**config.mk**
```make
export PLATFORM = asap7
export DESIGN_NAME = nco_sweep_ctrl
export DESIGN_NICKNAME = d
export VERILOG_FILES = /design/src/rtl/nco_ctrl_pkg.sv /design/src/rtl/nco_sample_cnt.sv /design/src/rtl/nco_sweep_ctrl.sv
export SDC_FILE = /design/constraint.sdc
export NUM_CORES = 1
export LEC_CHECK = 0
export ABC_AREA = 1
export BUFFER_PORTS_ARGS = -buffer_cell BUFx2_ASAP7_75t_R
export CAP_MARGIN = 20
export CORE_ASPECT_RATIO = 2
export CORE_MARGIN = 1
export CORE_UTILIZATION = 35
export CORNER = TC
export DETAILED_ROUTE_END_ITERATION = 8
export GPL_TIMING_DRIVEN = 0
export SYNTH_ARGS = -nofsm -noshare
export SYNTH_HDL_FRONTEND = slang
export SYNTH_HIERARCHICAL = 1
export SYNTH_MINIMUM_KEEP_SIZE = 0
export SYNTH_SLANG_ARGS = --single-unit
```
**constraint.sdc**
```tcl
# times in ps, capacitances in fF
create_clock -name clk -period 610 [get_ports clk]
set_input_delay 0 -clock clk [delete_from_list [all_inputs] [get_ports clk]]
set_output_delay 0 -clock clk [all_outputs]
set_load 5 [all_outputs]
```
**src/rtl/nco_ctrl_pkg.sv**
```systemverilog
// Shared types and defaults for the NCO sweep sequencer.
// Holds the FSM state encoding and the zero-to-one count helper.
package nco_ctrl_pkg;

    localparam int DEF_PHW  = 16;
    localparam int DEF_CNTW = 16;
    localparam int DEF_STW  = 8;

    typedef enum logic [1:0] {
        IDLE,
        SETTLE,
        DWELL,
        DONE
    } state_t;

    // A count of zero is treated as one step / one sample.
    function automatic logic [31:0] nz1(input logic [31:0] v);
        return (v == 32'd0) ? 32'd1 : v;
    endfunction

endpackage

```
**src/rtl/nco_sample_cnt.sv**
```systemverilog
// Valid-sample counter with synchronous clear and terminal-count flag.
// hit marks the enabled cycle that brings the count up to term.
module nco_sample_cnt #(
    parameter int W = 16
) (
    input  logic         clk,
    input  logic         reset_n,
    input  logic         clr,
    input  logic         en,
    input  logic [W-1:0] term,
    output logic [W-1:0] cnt,
    output logic         hit
);

    assign hit = en && ((cnt + W'(1)) == term);

    always_ff @(posedge clk or negedge reset_n) begin
        if (!reset_n) begin
            cnt <= '0;
        end else if (clr) begin
            cnt <= '0;
        end else if (en) begin
            cnt <= cnt + W'(1);
        end
    end

endmodule

```
**src/rtl/nco_sweep_ctrl.sv**
```systemverilog
// Frequency sweep sequencer driving an NCO phase increment and clock enable.
// Each step discards settle samples, then flags a dwell window for capture.
module nco_sweep_ctrl
    import nco_ctrl_pkg::*;
#(
    parameter int PHW  = DEF_PHW,
    parameter int CNTW = DEF_CNTW,
    parameter int STW  = DEF_STW
) (
    input  logic            clk,
    input  logic            reset_n,
    input  logic            start,
    input  logic            abort,
    input  logic [PHW-1:0]  f_start,
    input  logic [PHW-1:0]  f_step,
    input  logic [STW-1:0]  n_steps,
    input  logic [CNTW-1:0] settle_n,
    input  logic [CNTW-1:0] dwell_n,
    input  logic            nco_valid,
    output logic [PHW-1:0]  phi_inc_o,
    output logic            clken_o,
    output logic            sample_en,
    output logic [STW-1:0]  step_idx,
    output logic            busy,
    output logic            done
);

    state_t state_q, state_d;

    logic [PHW-1:0]  fstep_q;
    logic [STW-1:0]  nsteps_q;
    logic [CNTW-1:0] settle_q;
    logic [CNTW-1:0] dwell_q;

    logic [CNTW-1:0] cnt;
    logic [CNTW-1:0] term;
    logic            cnt_en;
    logic            cnt_clr;
    logic            hit;
    logic            load;
    logic            adv;
    logic            last;

    assign last = (step_idx == (nsteps_q - STW'(1)));

    always_comb begin
        state_d = state_q;
        load    = 1'b0;
        adv     = 1'b0;
        unique case (state_q)
            IDLE: begin
                if (start && !abort) begin
                    state_d = SETTLE;
                    load    = 1'b1;
                end
            end
            SETTLE: begin
                if (abort) begin
                    state_d = IDLE;
                end else if ((settle_q == '0) || hit) begin
                    state_d = DWELL;
                end
            end
            DWELL: begin
                if (abort) begin
                    state_d = IDLE;
                end else if (hit) begin
                    if (last) begin
                        state_d = DONE;
                    end else begin
                        state_d = SETTLE;
                        adv     = 1'b1;
                    end
                end
            end
            DONE: begin
                state_d = IDLE;
            end
            default: begin
                state_d = IDLE;
            end
        endcase
    end

    always_ff @(posedge clk or negedge reset_n) begin
        if (!reset_n) begin
            state_q <= IDLE;
        end else begin
            state_q <= state_d;
        end
    end

    always_ff @(posedge clk or negedge reset_n) begin
        if (!reset_n) begin
            fstep_q   <= '0;
            nsteps_q  <= '0;
            settle_q  <= '0;
            dwell_q   <= '0;
            phi_inc_o <= '0;
            step_idx  <= '0;
        end else if (load) begin
            fstep_q   <= f_step;
            nsteps_q  <= STW'(nz1(32'(n_steps)));
            settle_q  <= settle_n;
            dwell_q   <= CNTW'(nz1(32'(dwell_n)));
            phi_inc_o <= f_start;
            step_idx  <= '0;
        end else if (adv) begin
            phi_inc_o <= phi_inc_o + fstep_q;
            step_idx  <= step_idx + STW'(1);
        end
    end

    // One counter serves both phases; any state change restarts it.
    assign cnt_clr = (state_d != state_q);
    assign cnt_en  = nco_valid && ((state_q == SETTLE) || (state_q == DWELL));
    assign term    = (state_q == SETTLE) ? settle_q : dwell_q;

    nco_sample_cnt #(
        .W(CNTW)
    ) u_cnt (
        .clk     (clk),
        .reset_n (reset_n),
        .clr     (cnt_clr),
        .en      (cnt_en),
        .term    (term),
        .cnt     (cnt),
        .hit     (hit)
    );

    assign busy      = (state_q == SETTLE) || (state_q == DWELL);
    assign clken_o   = busy;
    assign sample_en = (state_q == DWELL) && nco_valid;
    assign done      = (state_q == DONE);

endmodule
```
After elaboration in Yosys (flattened, before gate mapping)
Cells that the tools add are included.
W data, S select, Z words.
{"block": "op_classes", "n_addsub": 4, "n_eq_ne": 6, "muxes": 22, "n_reduce_logical": 13}
{"cell": "$mux W16", "n": 6}
{"cell": "$logic_not A16 Y1", "n": 2}
{"cell": "$mux W8", "n": 3}
{"cell": "$add A16 B1 Y16 const B", "n": 1}
{"cell": "$add A16 B16 Y16", "n": 1}
{"cell": "$eq A16 B16 Y1", "n": 1}
{"cell": "$mux W2", "n": 6}
{"cell": "$add A8 B1 Y8 const B", "n": 1}
{"cell": "$eq A8 B8 Y1", "n": 1}
{"cell": "$logic_not A8 Y1", "n": 1}
{"cell": "$pmux W2 S4", "n": 1}
{"cell": "$sub A8 B1 Y8 const B", "n": 1}
{"cell": "$mux W1", "n": 6}
{"cell": "$eq A2 B2 Y1 const B", "n": 2}
{"cell": "$logic_and A1 B1 Y1", "n": 4}
{"cell": "$reduce_bool A2 Y1", "n": 2}
{"cell": "$eq A2 B1 Y1 const B", "n": 1}
{"cell": "$logic_not A2 Y1", "n": 1}
{"cell": "$logic_or A1 B1 Y1", "n": 2}
{"cell": "$ne A2 B2 Y1", "n": 1}
{"cell": "$logic_not A1 Y1", "n": 1}
{"block": "word_totals", "reg_bits": 98, "in_bits": 77, "output_inout_bits": 28, "wordCells": 53}

Depth between registers and ports, before layout
Gate-level depths: netlist of the first run.
{"block": "depth", "word_depth": 10, "mapped_depth": 23, "ltp_nobuf": 22}

Modules after synthesis
The synthesis of the first run kept the hierarchy.
{"module": "nco_sweep_ctrl", "n_inst": 1, "cells_each": 666, "area_each_um2": 85.905, "seq_area_each_um2": 31.085}
{"module": "nco_sample_cnt", "n_inst": 1, "cells_each": 167, "area_each_um2": 21.214, "seq_area_each_um2": 6.065}

Worst setup path before layout of the first run
No wires, ideal clock.
{"block": "synth_timing", "path_type": "register to register", "start": "reg state_q[1]", "end": "reg u_cnt.cnt[2]", "arrival_time_ps": 535.4, "t_required_ps": 588.0, "slack_ps": 52.6, "stages_incl_launch_ff": 23, "path_buffers": 2, "path_cell_list": "DFFASRHQNx1 INVx1 NOR2x1 BUFx2 AO21x1 XOR2x2 NOR2x1 OAI21x1 NOR2x1 NAND2x1 NOR2x1 NAND2x1 NOR2x1 NAND3x1 NOR2x2 INVx1 AND3x1 OAI21x1 AOI211x1 OAI21x1 NOR2x1 BUFx2 AO32x1"}
{"block": "synth_between", "elab_chain_len": 10, "elab_cells_between_ends": 19, "cone_classes": "5 x eq/ne; 8 x mux; 6 x reduce/logical"}
{"element": "from (decl)", "line": "nco_sweep_ctrl.sv:28", "text": "state_t state_q, state_d;"}
{"element": "from (signal assigned)", "line": "nco_sweep_ctrl.sv:89", "text": "state_q <= state_d;"}
{"element": "$eq A2 B1 Y1 (*)", "line": "nco_sweep_ctrl.sv:117", "text": "assign term = (state_q == SETTLE) ? settle_q : dwell_q;"}
{"element": "$mux W16 (*)", "line": "nco_sweep_ctrl.sv:117"}
{"element": "named net term[0]", "line": "nco_sweep_ctrl.sv:36", "text": "logic [CNTW-1:0] term;"}
{"element": "$eq A16 B16 Y1 (*)", "line": "nco_sample_cnt.sv:15", "text": "assign hit = en && ((cnt + W'(1)) == term);"}
{"element": "$logic_and A1 B1 Y1 (*)", "line": "nco_sample_cnt.sv:15"}
{"element": "named net hit", "line": "nco_sweep_ctrl.sv:39", "text": "logic hit;"}
{"element": "$logic_or A1 B1 Y1", "line": "nco_sweep_ctrl.sv:60", "text": "end else if ((settle_q == '0) || hit) begin"}
{"element": "$mux W2", "line": "nco_sweep_ctrl.sv:60"}
{"element": "$mux W2", "line": "nco_sweep_ctrl.sv:58", "text": "if (abort) begin"}
{"element": "$pmux W2 S4 (*)", "line": "nco_sweep_ctrl.sv:50", "text": "unique case (state_q)"}
{"element": "$ne A2 B2 Y1 (*)", "line": "nco_sweep_ctrl.sv:115", "text": "assign cnt_clr = (state_d != state_q);"}
{"element": "named net cnt_clr", "line": "nco_sweep_ctrl.sv:38", "text": "logic cnt_clr;"}
{"element": "$mux W16 or $reduce_bool A2 Y1 (tied branches)"}
{"element": "to (signal assigned)", "line": "nco_sample_cnt.sv:23", "text": "cnt <= cnt + W'(1);"}
{"element": "to (decl)", "line": "nco_sample_cnt.sv:11", "text": "output logic [W-1:0] cnt,"}
Mark *: on every way through the listed nets, which the timed path passes. The rest lies on a longest branch.
A chain may end at the register's enable or synchronous reset.

Worst setup path in the final report of the first run
{"block": "layout_timing", "start": "reg state_q[1]", "end": "reg u_cnt.cnt[3]"}
Same word-level chain as after synthesis.

==> results of run 1 <==
-- final cells by class --
class,count,share of cell area [%]
plain buffers,35,2.24
clock buffers,11,1.37
clock inverters,5,0.306
inverters,123,3.83
multi-input cells,575,42.9
flip-flops and latches,98,26.0
well taps,182,3.72
tie cells,98,3.00
repair buffers,316,16.6
-- cell usage in the layout (no fill, tap or decap), types with 4 or more instances in the layout --
cell type	n
AO32x1	9
AOI21x1	33
TIEHIx1	98
AO22x1	6
NAND2x2	8
OR3x1	8
INVx1	119
NAND3x1	34
BUFx2	334
NOR2x2	5
OA21x2	11
DFFASRHQNx1	98
NAND2x1	76
AO21x1	89
OR2x2	4
AND3x1	8
OR4x1	7
BUFx8	10
BUFx3	9
BUFx6f	5
XOR2x2	31
OAI21x1	65
AND2x2	21
NOR2x1	136
NOR3x1	5
-- per-layer routing --
metal  wire length [um]  vias up  GRT usage, %
M4                  140       53          1.97
M1                    -     3401             -
M5                   60        0          1.99
M3                 1590      315          21.9
M2                  903     4697          16.6
M7                    0        -             0
M6                    0        0             0
-- critical path: stages, from the launching register on --
cell         delay, ps
DFFASRHQNx1         65
INVx1               33
NOR2x2              28
BUFx3               37
AO21x1              29
XOR2x2              35
NOR2x1              12
OAI21x1             11
NOR2x1              14
NAND2x1             13
NOR2x1              14
NAND2x1             17
NOR2x1              16
NAND3x1             20
NOR2x2              19
INVx1               12
AND3x1              28
OAI21x1             15
AOI211x1            20
OAI21x1             20
NOR2x1              31
BUFx2               41
AO22x1              32
-- worst paths after layout --
kind	slack, ps	depth (start not counted)	start	endpoint
worst max-delay path	27	22	state_q[1]	u_cnt/cnt[3]
worst min-delay path	4	4	dwell_n[15]	dwell_q[15]
worst max register to register	27	22	state_q[1]	u_cnt/cnt[3]
worst min register to register	74	2	nsteps_q[0]	nsteps_q[0]
max in group asynchronous	534	7	reset_n	nsteps_q[1]
min in group asynchronous	14	6	reset_n	phi_inc_o[12]
-- sequential cells by signal, indices dropped and copies added, names as in the netlist --
name	count
nsteps_q	8
phi_inc_o	16
fstep_q	16
state_q	2
step_idx	8
dwell_q	16
u_cnt/cnt	16
settle_q	16
-- synthesized netlist by cell type (3+ instances only) --
master / instances
AND2x2: 21
AND3x1: 8
AO21x1: 89
AO22x1: 6
AO32x1: 9
AOI21x1: 33
AOI22x1: 3
BUFx2: 26
BUFx3: 3
BUFx6f: 5
DFFASRHQNx1: 98
INVx1: 119
INVx2: 3
NAND2x1: 76
NAND2x2: 8
NAND3x1: 34
NOR2x1: 137
NOR2x2: 4
NOR3x1: 5
OA21x2: 11
OAI21x1: 65
OR2x2: 4
OR3x1: 8
OR4x1: 7
XNOR2x2: 3
XOR2x1: 3
XOR2x2: 31
-- cell families after synthesis --
kind of cell,count (synthesis),share of synthesized area [%]
xor gates and xnor gates,38,5.74
adders and majority gates,3,0.504
DFF,98,34.7
AOI/OAI and AO/OA,218,21.4
buffers and inverters,158,8.04
and+or+nand+nor,316,29.5
other,2,0.0817
-- through the flow --
step	util (%)	std cells	power (W)
after floorplan	-	929	0.000650
after global placement	41.1	1215	0.000722
after detailed placement	41.3	1217	0.000725
after CTS	47.2	1442	0.000907
after global routing	47.2	1443	0.000940
final	47.2	1443	0.000902
-- power by group through the flow --
stage	Combinational, W	Clock, W	Sequential, W
6_report	0.000520	0.000140	0.000242
5_1_grt	0.000546	0.000148	0.000245
4_1_cts	0.000521	0.000143	0.000243
3_5_place_dp	0.000478	0	0.000247
3_3_place_gp	0.000475	0	0.000247
2_1_floorplan	0.000409	0	0.000241
-- what timing repair did --
item,in CTS,in global routing
resized for setup,1,3
cloned,0,0
hold buffers,208,0
setup endpoints to repair,11,11
endpoints found under the hold margin,121,0
setup buffers,1,1
==> flow_metrics.py, run 1 <==
metrics = {
    "cts": {
        "clkTransAtPathRegs_ps": 20,
        "clkLatencyLatePin_ps": 61,
        "htreeDepth": 3,
        "cts_sinks": 98,
        "numCtsBuffers": 9,
        "cts-root-buf": "BUFx8",
        "tritoncts": "built",
        "clk_path_buf_depth": 2,
    },
    "floorplan": {
        "die_area_um2": 384,
        "rows": 91,
        "start_util_pct": 35.4,
        "core_um2": 303,
        "die_w_um": 14.4,
        "die_h_um": 26.7,
        "pin_count": 105,
    },
    "run": {
        "cap_violations": 0,
    },
    "pwr": {
        "p_int_w": 0.000500,
        "p_comb_share_pct": 57.7,
        "vdd_drop_max_v": 0.00204,
        "swShare_pct": 44.6,
        "p_leak_nw": 101,
        "seq_power_share_pct": 26.8,
        "pwr-share-clk_pct": 15.5,
        "powerDensity_nw_per_um2": 6320,
        "power_switching_w": 0.000402,
    },
    "placed_design": {
        "place_ws_ps": -23.9,
        "place_congestion": 0.531,
        "hpwl_um": 2090,
        "io_buffer_count": 104,
        "placed_cell_area_um2": 125,
    },
    "synth": {
        "synth_area_um2": 107,
        "ys_ff_latch": 98,
        "async_flop_share_pct": 100,
        "synth_top_cell_area_share_pct": 34.7,
        "yosys.cell_types.count": 37,
        "ys_top_cells_by_area": "DFFASRHQNx1 (35%), NOR2x1 (11%), AO21x1 (7.3%), OAI21x1 (7.1%), NAND2x1 (6.2%)",
        "netlist_instances": 833,
        "ys_warn_count": 33,
        "yosysTopAreaCell": "DFFASRHQNx1",
        "seq_area_frac_synth_pct": 34.7,
        "avgSynthCellArea_um2": 0.129,
        "ys.flop_type": "DFFASRHQNx1",
    },
    "sta": {
        "fmax_mhz": 1720,
        "worst_pin_slew_ps": 118,
        "slew_viol_final": 0,
        "hold_ws_ps": 3.79,
        "max_slew_margin_pct": 63.0,
        "min_period_ps": 583,
        "rsz0062_at_grt": "no",
        "skew_ps": 6.38,
        "finalHoldViolCount": 0,
        "fin_crit_sh_pct": 95.6,
        "tns_ps": 0,
        "setup_slack_ps": 27.0,
        "final-setup-viol-count": 0,
    },
    "critical_path": {
        "cp-start-kind": "flip-flop",
        "worst-path-max-fanout": 10,
        "critical_path.endpoint_type": "flip-flop",
        "crit_type": "flip-flop to flip-flop",
        "required_ps": 650,
        "worstPathArrival_ps": 623,
    },
    "grt": {
        "grt_pass1_vias": 8513,
        "overflow": 0,
        "grt_util_all_layers_pct": 8.90,
        "grt_max_degree": 38,
        "grt_first_pass_wirelength_um": 4270,
    },
    "cells_and_area": {
        "syn_to_final_growth_pct": 33.3,
        "fin_nets": 1335,
        "multi_input_area_um2": 61.3,
        "antenna_cells": 0,
        "nFillCells": 1676,
        "stdcell_area_um2": 143,
        "regArea_um2": 37.1,
        "drive_gt1_share_pct": 36.2,
    },
    "drt": {
        "drtAntennaViolNets": 0,
        "drtIter0Drc": 103,
        "num_vias": 8466,
        "drc": 0,
        "wire_per_inst_um": 1.87,
        "via_per_inst": 5.87,
        "drt-total-wl_um": 2700,
        "drtPass1Iterations": 4,
    },
    "run_status": {
        "outcome": "finished clean",
    },
    "worst_hold_path": {
        "hold_path.class": "input pin to flip-flop",
    },
}
Power figures use the tool's default switching activity.
==> run 2, diff against run 1 <==
--- a/config.mk
+++ b/config.mk
@@ -7,7 +7,7 @@
 export LEC_CHECK = 0
 export ABC_AREA = 1
 export BUFFER_PORTS_ARGS = -buffer_cell BUFx2_ASAP7_75t_R
-export CAP_MARGIN = 20
+export CAP_MARGIN = 15
 export CORE_ASPECT_RATIO = 2
 export CORE_MARGIN = 1
 export CORE_UTILIZATION = 35
@@ -16,6 +16,4 @@
 export GPL_TIMING_DRIVEN = 0
 export SYNTH_ARGS = -nofsm -noshare
 export SYNTH_HDL_FRONTEND = slang
-export SYNTH_HIERARCHICAL = 1
-export SYNTH_MINIMUM_KEEP_SIZE = 0
 export SYNTH_SLANG_ARGS = --single-unit
==> flow_metrics.py, run 2 <==
metrics = {
    "run_status": {
        "outcome": "finished clean",
    },
    "synth": {
        "synth_top_cell_area_share_pct": 37.3,
        "seq_area_frac_synth_pct": 37.3,
        "yosys.cell_types.count": 42,
        "synthMostInstantiatedCell": "NOR2x1",
        "yosysTopAreaCell": "DFFASRHQNx1",
        "netlist_instances": 743,
        "ys_ff_latch": 98,
        "ys_warn_count": 1,
        "ys.flop_type": "DFFASRHQNx1",
        "synth_common_cells": "NOR2x1 (125), AO21x1 (111), DFFASRHQNx1 (98), INVx1 (74), NAND2x1 (60)",
        "async_flop_share_pct": 100,
        "ys_top_cells_by_area": "DFFASRHQNx1 (37%), NOR2x1 (11%), AO21x1 (9.8%), NAND2x1 (5.3%), XOR2x2 (5.2%)",
        "synth_area_um2": 99.6,
        "avgSynthCellArea_um2": 0.134,
    },
    "floorplan": {
        "die_h_um": 25.9,
        "core_um2": 282,
        "pin_count": 105,
        "die_w_um": 13.9,
        "rows": 88,
        "start_util_pct": 35.3,
        "die_area_um2": 360,
    },
    "placed_design": {
        "placed_cells": 1122,
        "io_buffer_count": 104,
        "place_ws_ps": 108,
        "place_congestion": 0.539,
        "hpwl_um": 1700,
    },
    "grt": {
        "grt_pass1_vias": 7572,
        "grt_max_degree": 38,
        "grt_first_pass_wirelength_um": 3710,
        "overflow": 0,
        "grt_util_all_layers_pct": 8.04,
    },
    "drt": {
        "drc": 0,
        "num_vias": 7852,
        "drt-total-wl_um": 2300,
        "drtIter0Drc": 130,
        "drtAntennaViolNets": 0,
        "wire_per_inst_um": 1.72,
        "via_per_inst": 5.86,
        "drtPass1Iterations": 4,
    },
    "critical_path": {
        "worst-path-buf-inv": 2,
        "crit_family": "simple AND/OR/NAND/NOR gates",
        "worstPathArrival_ps": 547,
        "path_cells": "NOR2x2 -> NAND2x2 -> NOR2x1 -> NAND3x1 -> OAI21x1 -> NAND2x1 -> XNOR2x2 -> NAND3x1 -> NOR2x1 -> INVx1 -> AOI21x1 -> AOI21x1 -> OAI21x1 -> BUFx12f -> NOR2x2",
        "worst-path-max-fanout": 10,
        "crit_slowest_cell": "DFFASRHQNx1",
        "r2r_slack_ps": 102,
        "r2r-end": "u_cnt.cnt[11]",
        "critical_path.endpoint_type": "flip-flop",
        "required_ps": 648,
        "worstReg2RegStart": "u_cnt.cnt[7]",
        "worst_r2r_path_depth": 15,
        "crit_type": "flip-flop to flip-flop",
        "slowest_delay_ps": 78,
        "cp-start-kind": "flip-flop",
    },
    "cells_and_area": {
        "final_util_pct": 47.5,
        "final_cell_mix": "BUFx2 (331), NOR2x1 (125), AO21x1 (111)",
        "stdcell_count": 1340,
        "drive_gt1_share_pct": 40.0,
        "fin_nets": 1241,
        "syn_to_final_growth_pct": 34.7,
        "antenna_cells": 0,
        "layout.cells.most_common": "BUFx2",
    },
    "worst_hold_path": {
        "holdPathStages": 5,
        "hold_path.startpoint": "f_start[10]",
        "hold_end": "phi_inc_o[10]",
        "hold_path.class": "input pin to flip-flop",
    },
    "cts": {
        "clk_path_buf_depth": 2,
        "numCtsBuffers": 9,
        "clkTransAtPathRegs_ps": 19,
        "htreeDepth": 3,
        "tritoncts": "built",
        "cts-root-buf": "BUFx8",
        "clkLatencyLatePin_ps": 58,
        "cts_sinks": 98,
    },
    "sta": {
        "worst_pin_slew_ps": 173,
        "setup_slack_ps": 102,
        "fin_crit_sh_pct": 83.4,
        "rsz0062_at_grt": "no",
        "tns_ps": 0,
        "slew_viol_final": 0,
        "finalHoldViolCount": 0,
        "final-setup-viol-count": 0,
        "skew_ps": 4.06,
        "fmax_mhz": 1970,
        "min_period_ps": 508,
        "max_slew_margin_pct": 45.8,
    },
    "run": {
        "cap_violations": 0,
    },
    "pwr": {
        "vdd_drop_max_v": 0.00235,
        "powerDensity_nw_per_um2": 6560,
        "p_leak_nw": 92.7,
    },
}
-- run 2: cell types whose count changed in the layout (fill, tap and decap cells not counted), sizes merged, moves of 6 or more --
cell,delta
INV,-48
OAI21,-30
NAND3,-29
AO21,+22
NAND2,-18
BUF,-11
AND3,+8
AO32,-8
XNOR2,+7
OA21,+6
-- run 2: worst min-delay path, cell delays in order --
cell and delay (ps):
BUFx2 15, BUFx2 18, AO22x1 22, NOR2x1 11, AOI21x1 8
-- run 2: worst max-delay path by stage --
| stage | from | endpoint | slack [ps] | depth (start not counted) |
|---|---|---|---|---|
| 2_1_floorplan | phi_inc_o[1] | phi_inc_o[15] | 142 | 17 |
| 3_3_place_gp | u_cnt.cnt[7] | u_cnt.cnt[12] | 108 | 15 |
| 3_5_place_dp | u_cnt.cnt[7] | u_cnt.cnt[11] | 108 | 15 |
| 4_1_cts | u_cnt.cnt[7] | u_cnt.cnt[11] | 102 | 15 |
| 5_1_grt | u_cnt.cnt[3] | u_cnt.cnt[11] | 81 | 15 |
| 6_report | u_cnt.cnt[7] | u_cnt.cnt[11] | 102 | 15 |
-- run 2: metrics by stage --
stage | power, W | cell area, um2 | hold WS [ps]
2_1_floorplan | 0.000649 | 104 | -21.2
3_3_place_gp | 0.000711 | 117 | 24.6
3_5_place_dp | 0.000716 | 117 | 21.3
4_1_cts | 0.000884 | 134 | 0.892
5_1_grt | 0.000917 | 134 | 2.33
6_report | 0.000880 | 134 | 2.20
-- run 2: routing by layer --
layer	wire length (um)	track usage, %
M7	0	0
M2	941	18.8
M3	1120	16.0
M5	46	2.16
M4	195	2.32
M6	0	0
-- run 2: kinds of logic after synthesis --
| logic type | synth area share [%] |
|---|---|
| AOI/OAI and AO/OA | 21.7 |
| buffers and inverters | 6.16 |
| adders and majority gates | 0.747 |
| and+or+nand+nor | 26.9 |
| xor gates and xnor gates | 7.12 |
| DFF | 37.3 |
| other | 0.0439 |
-- run 2: area by class of cell --
cell class,count,area [um2]
multi-input cells,537,56.2
repair buffers,310,23.1
fillers,1493,148
clock inverters,4,0.350
tie cells,98,4.29
well taps,176,5.13
plain buffers,31,2.74
inverters,76,3.40
clock buffers,10,1.75
flip-flops and latches,98,37.1
-- run 2: timing repair --
action | 4_1_cts | 5_1_grt
endpoints found under the hold margin | 113 | 0
hold buffers | 204 | 0
setup endpoints to repair | 0 | 0
setup buffers | 0 | 0
gates resized for setup | 0 | 0
-- run 2: report_power, final --
| group | leakage [nW] | switching (W) | internal (W) |
|---|---|---|---|
| Combinational | 73.6 | 0.000236 | 0.000252 |
| Sequential | 16.3 | 0.0000520 | 0.000212 |
| Clock | 2.80 | 0.0000692 | 0.0000591 |
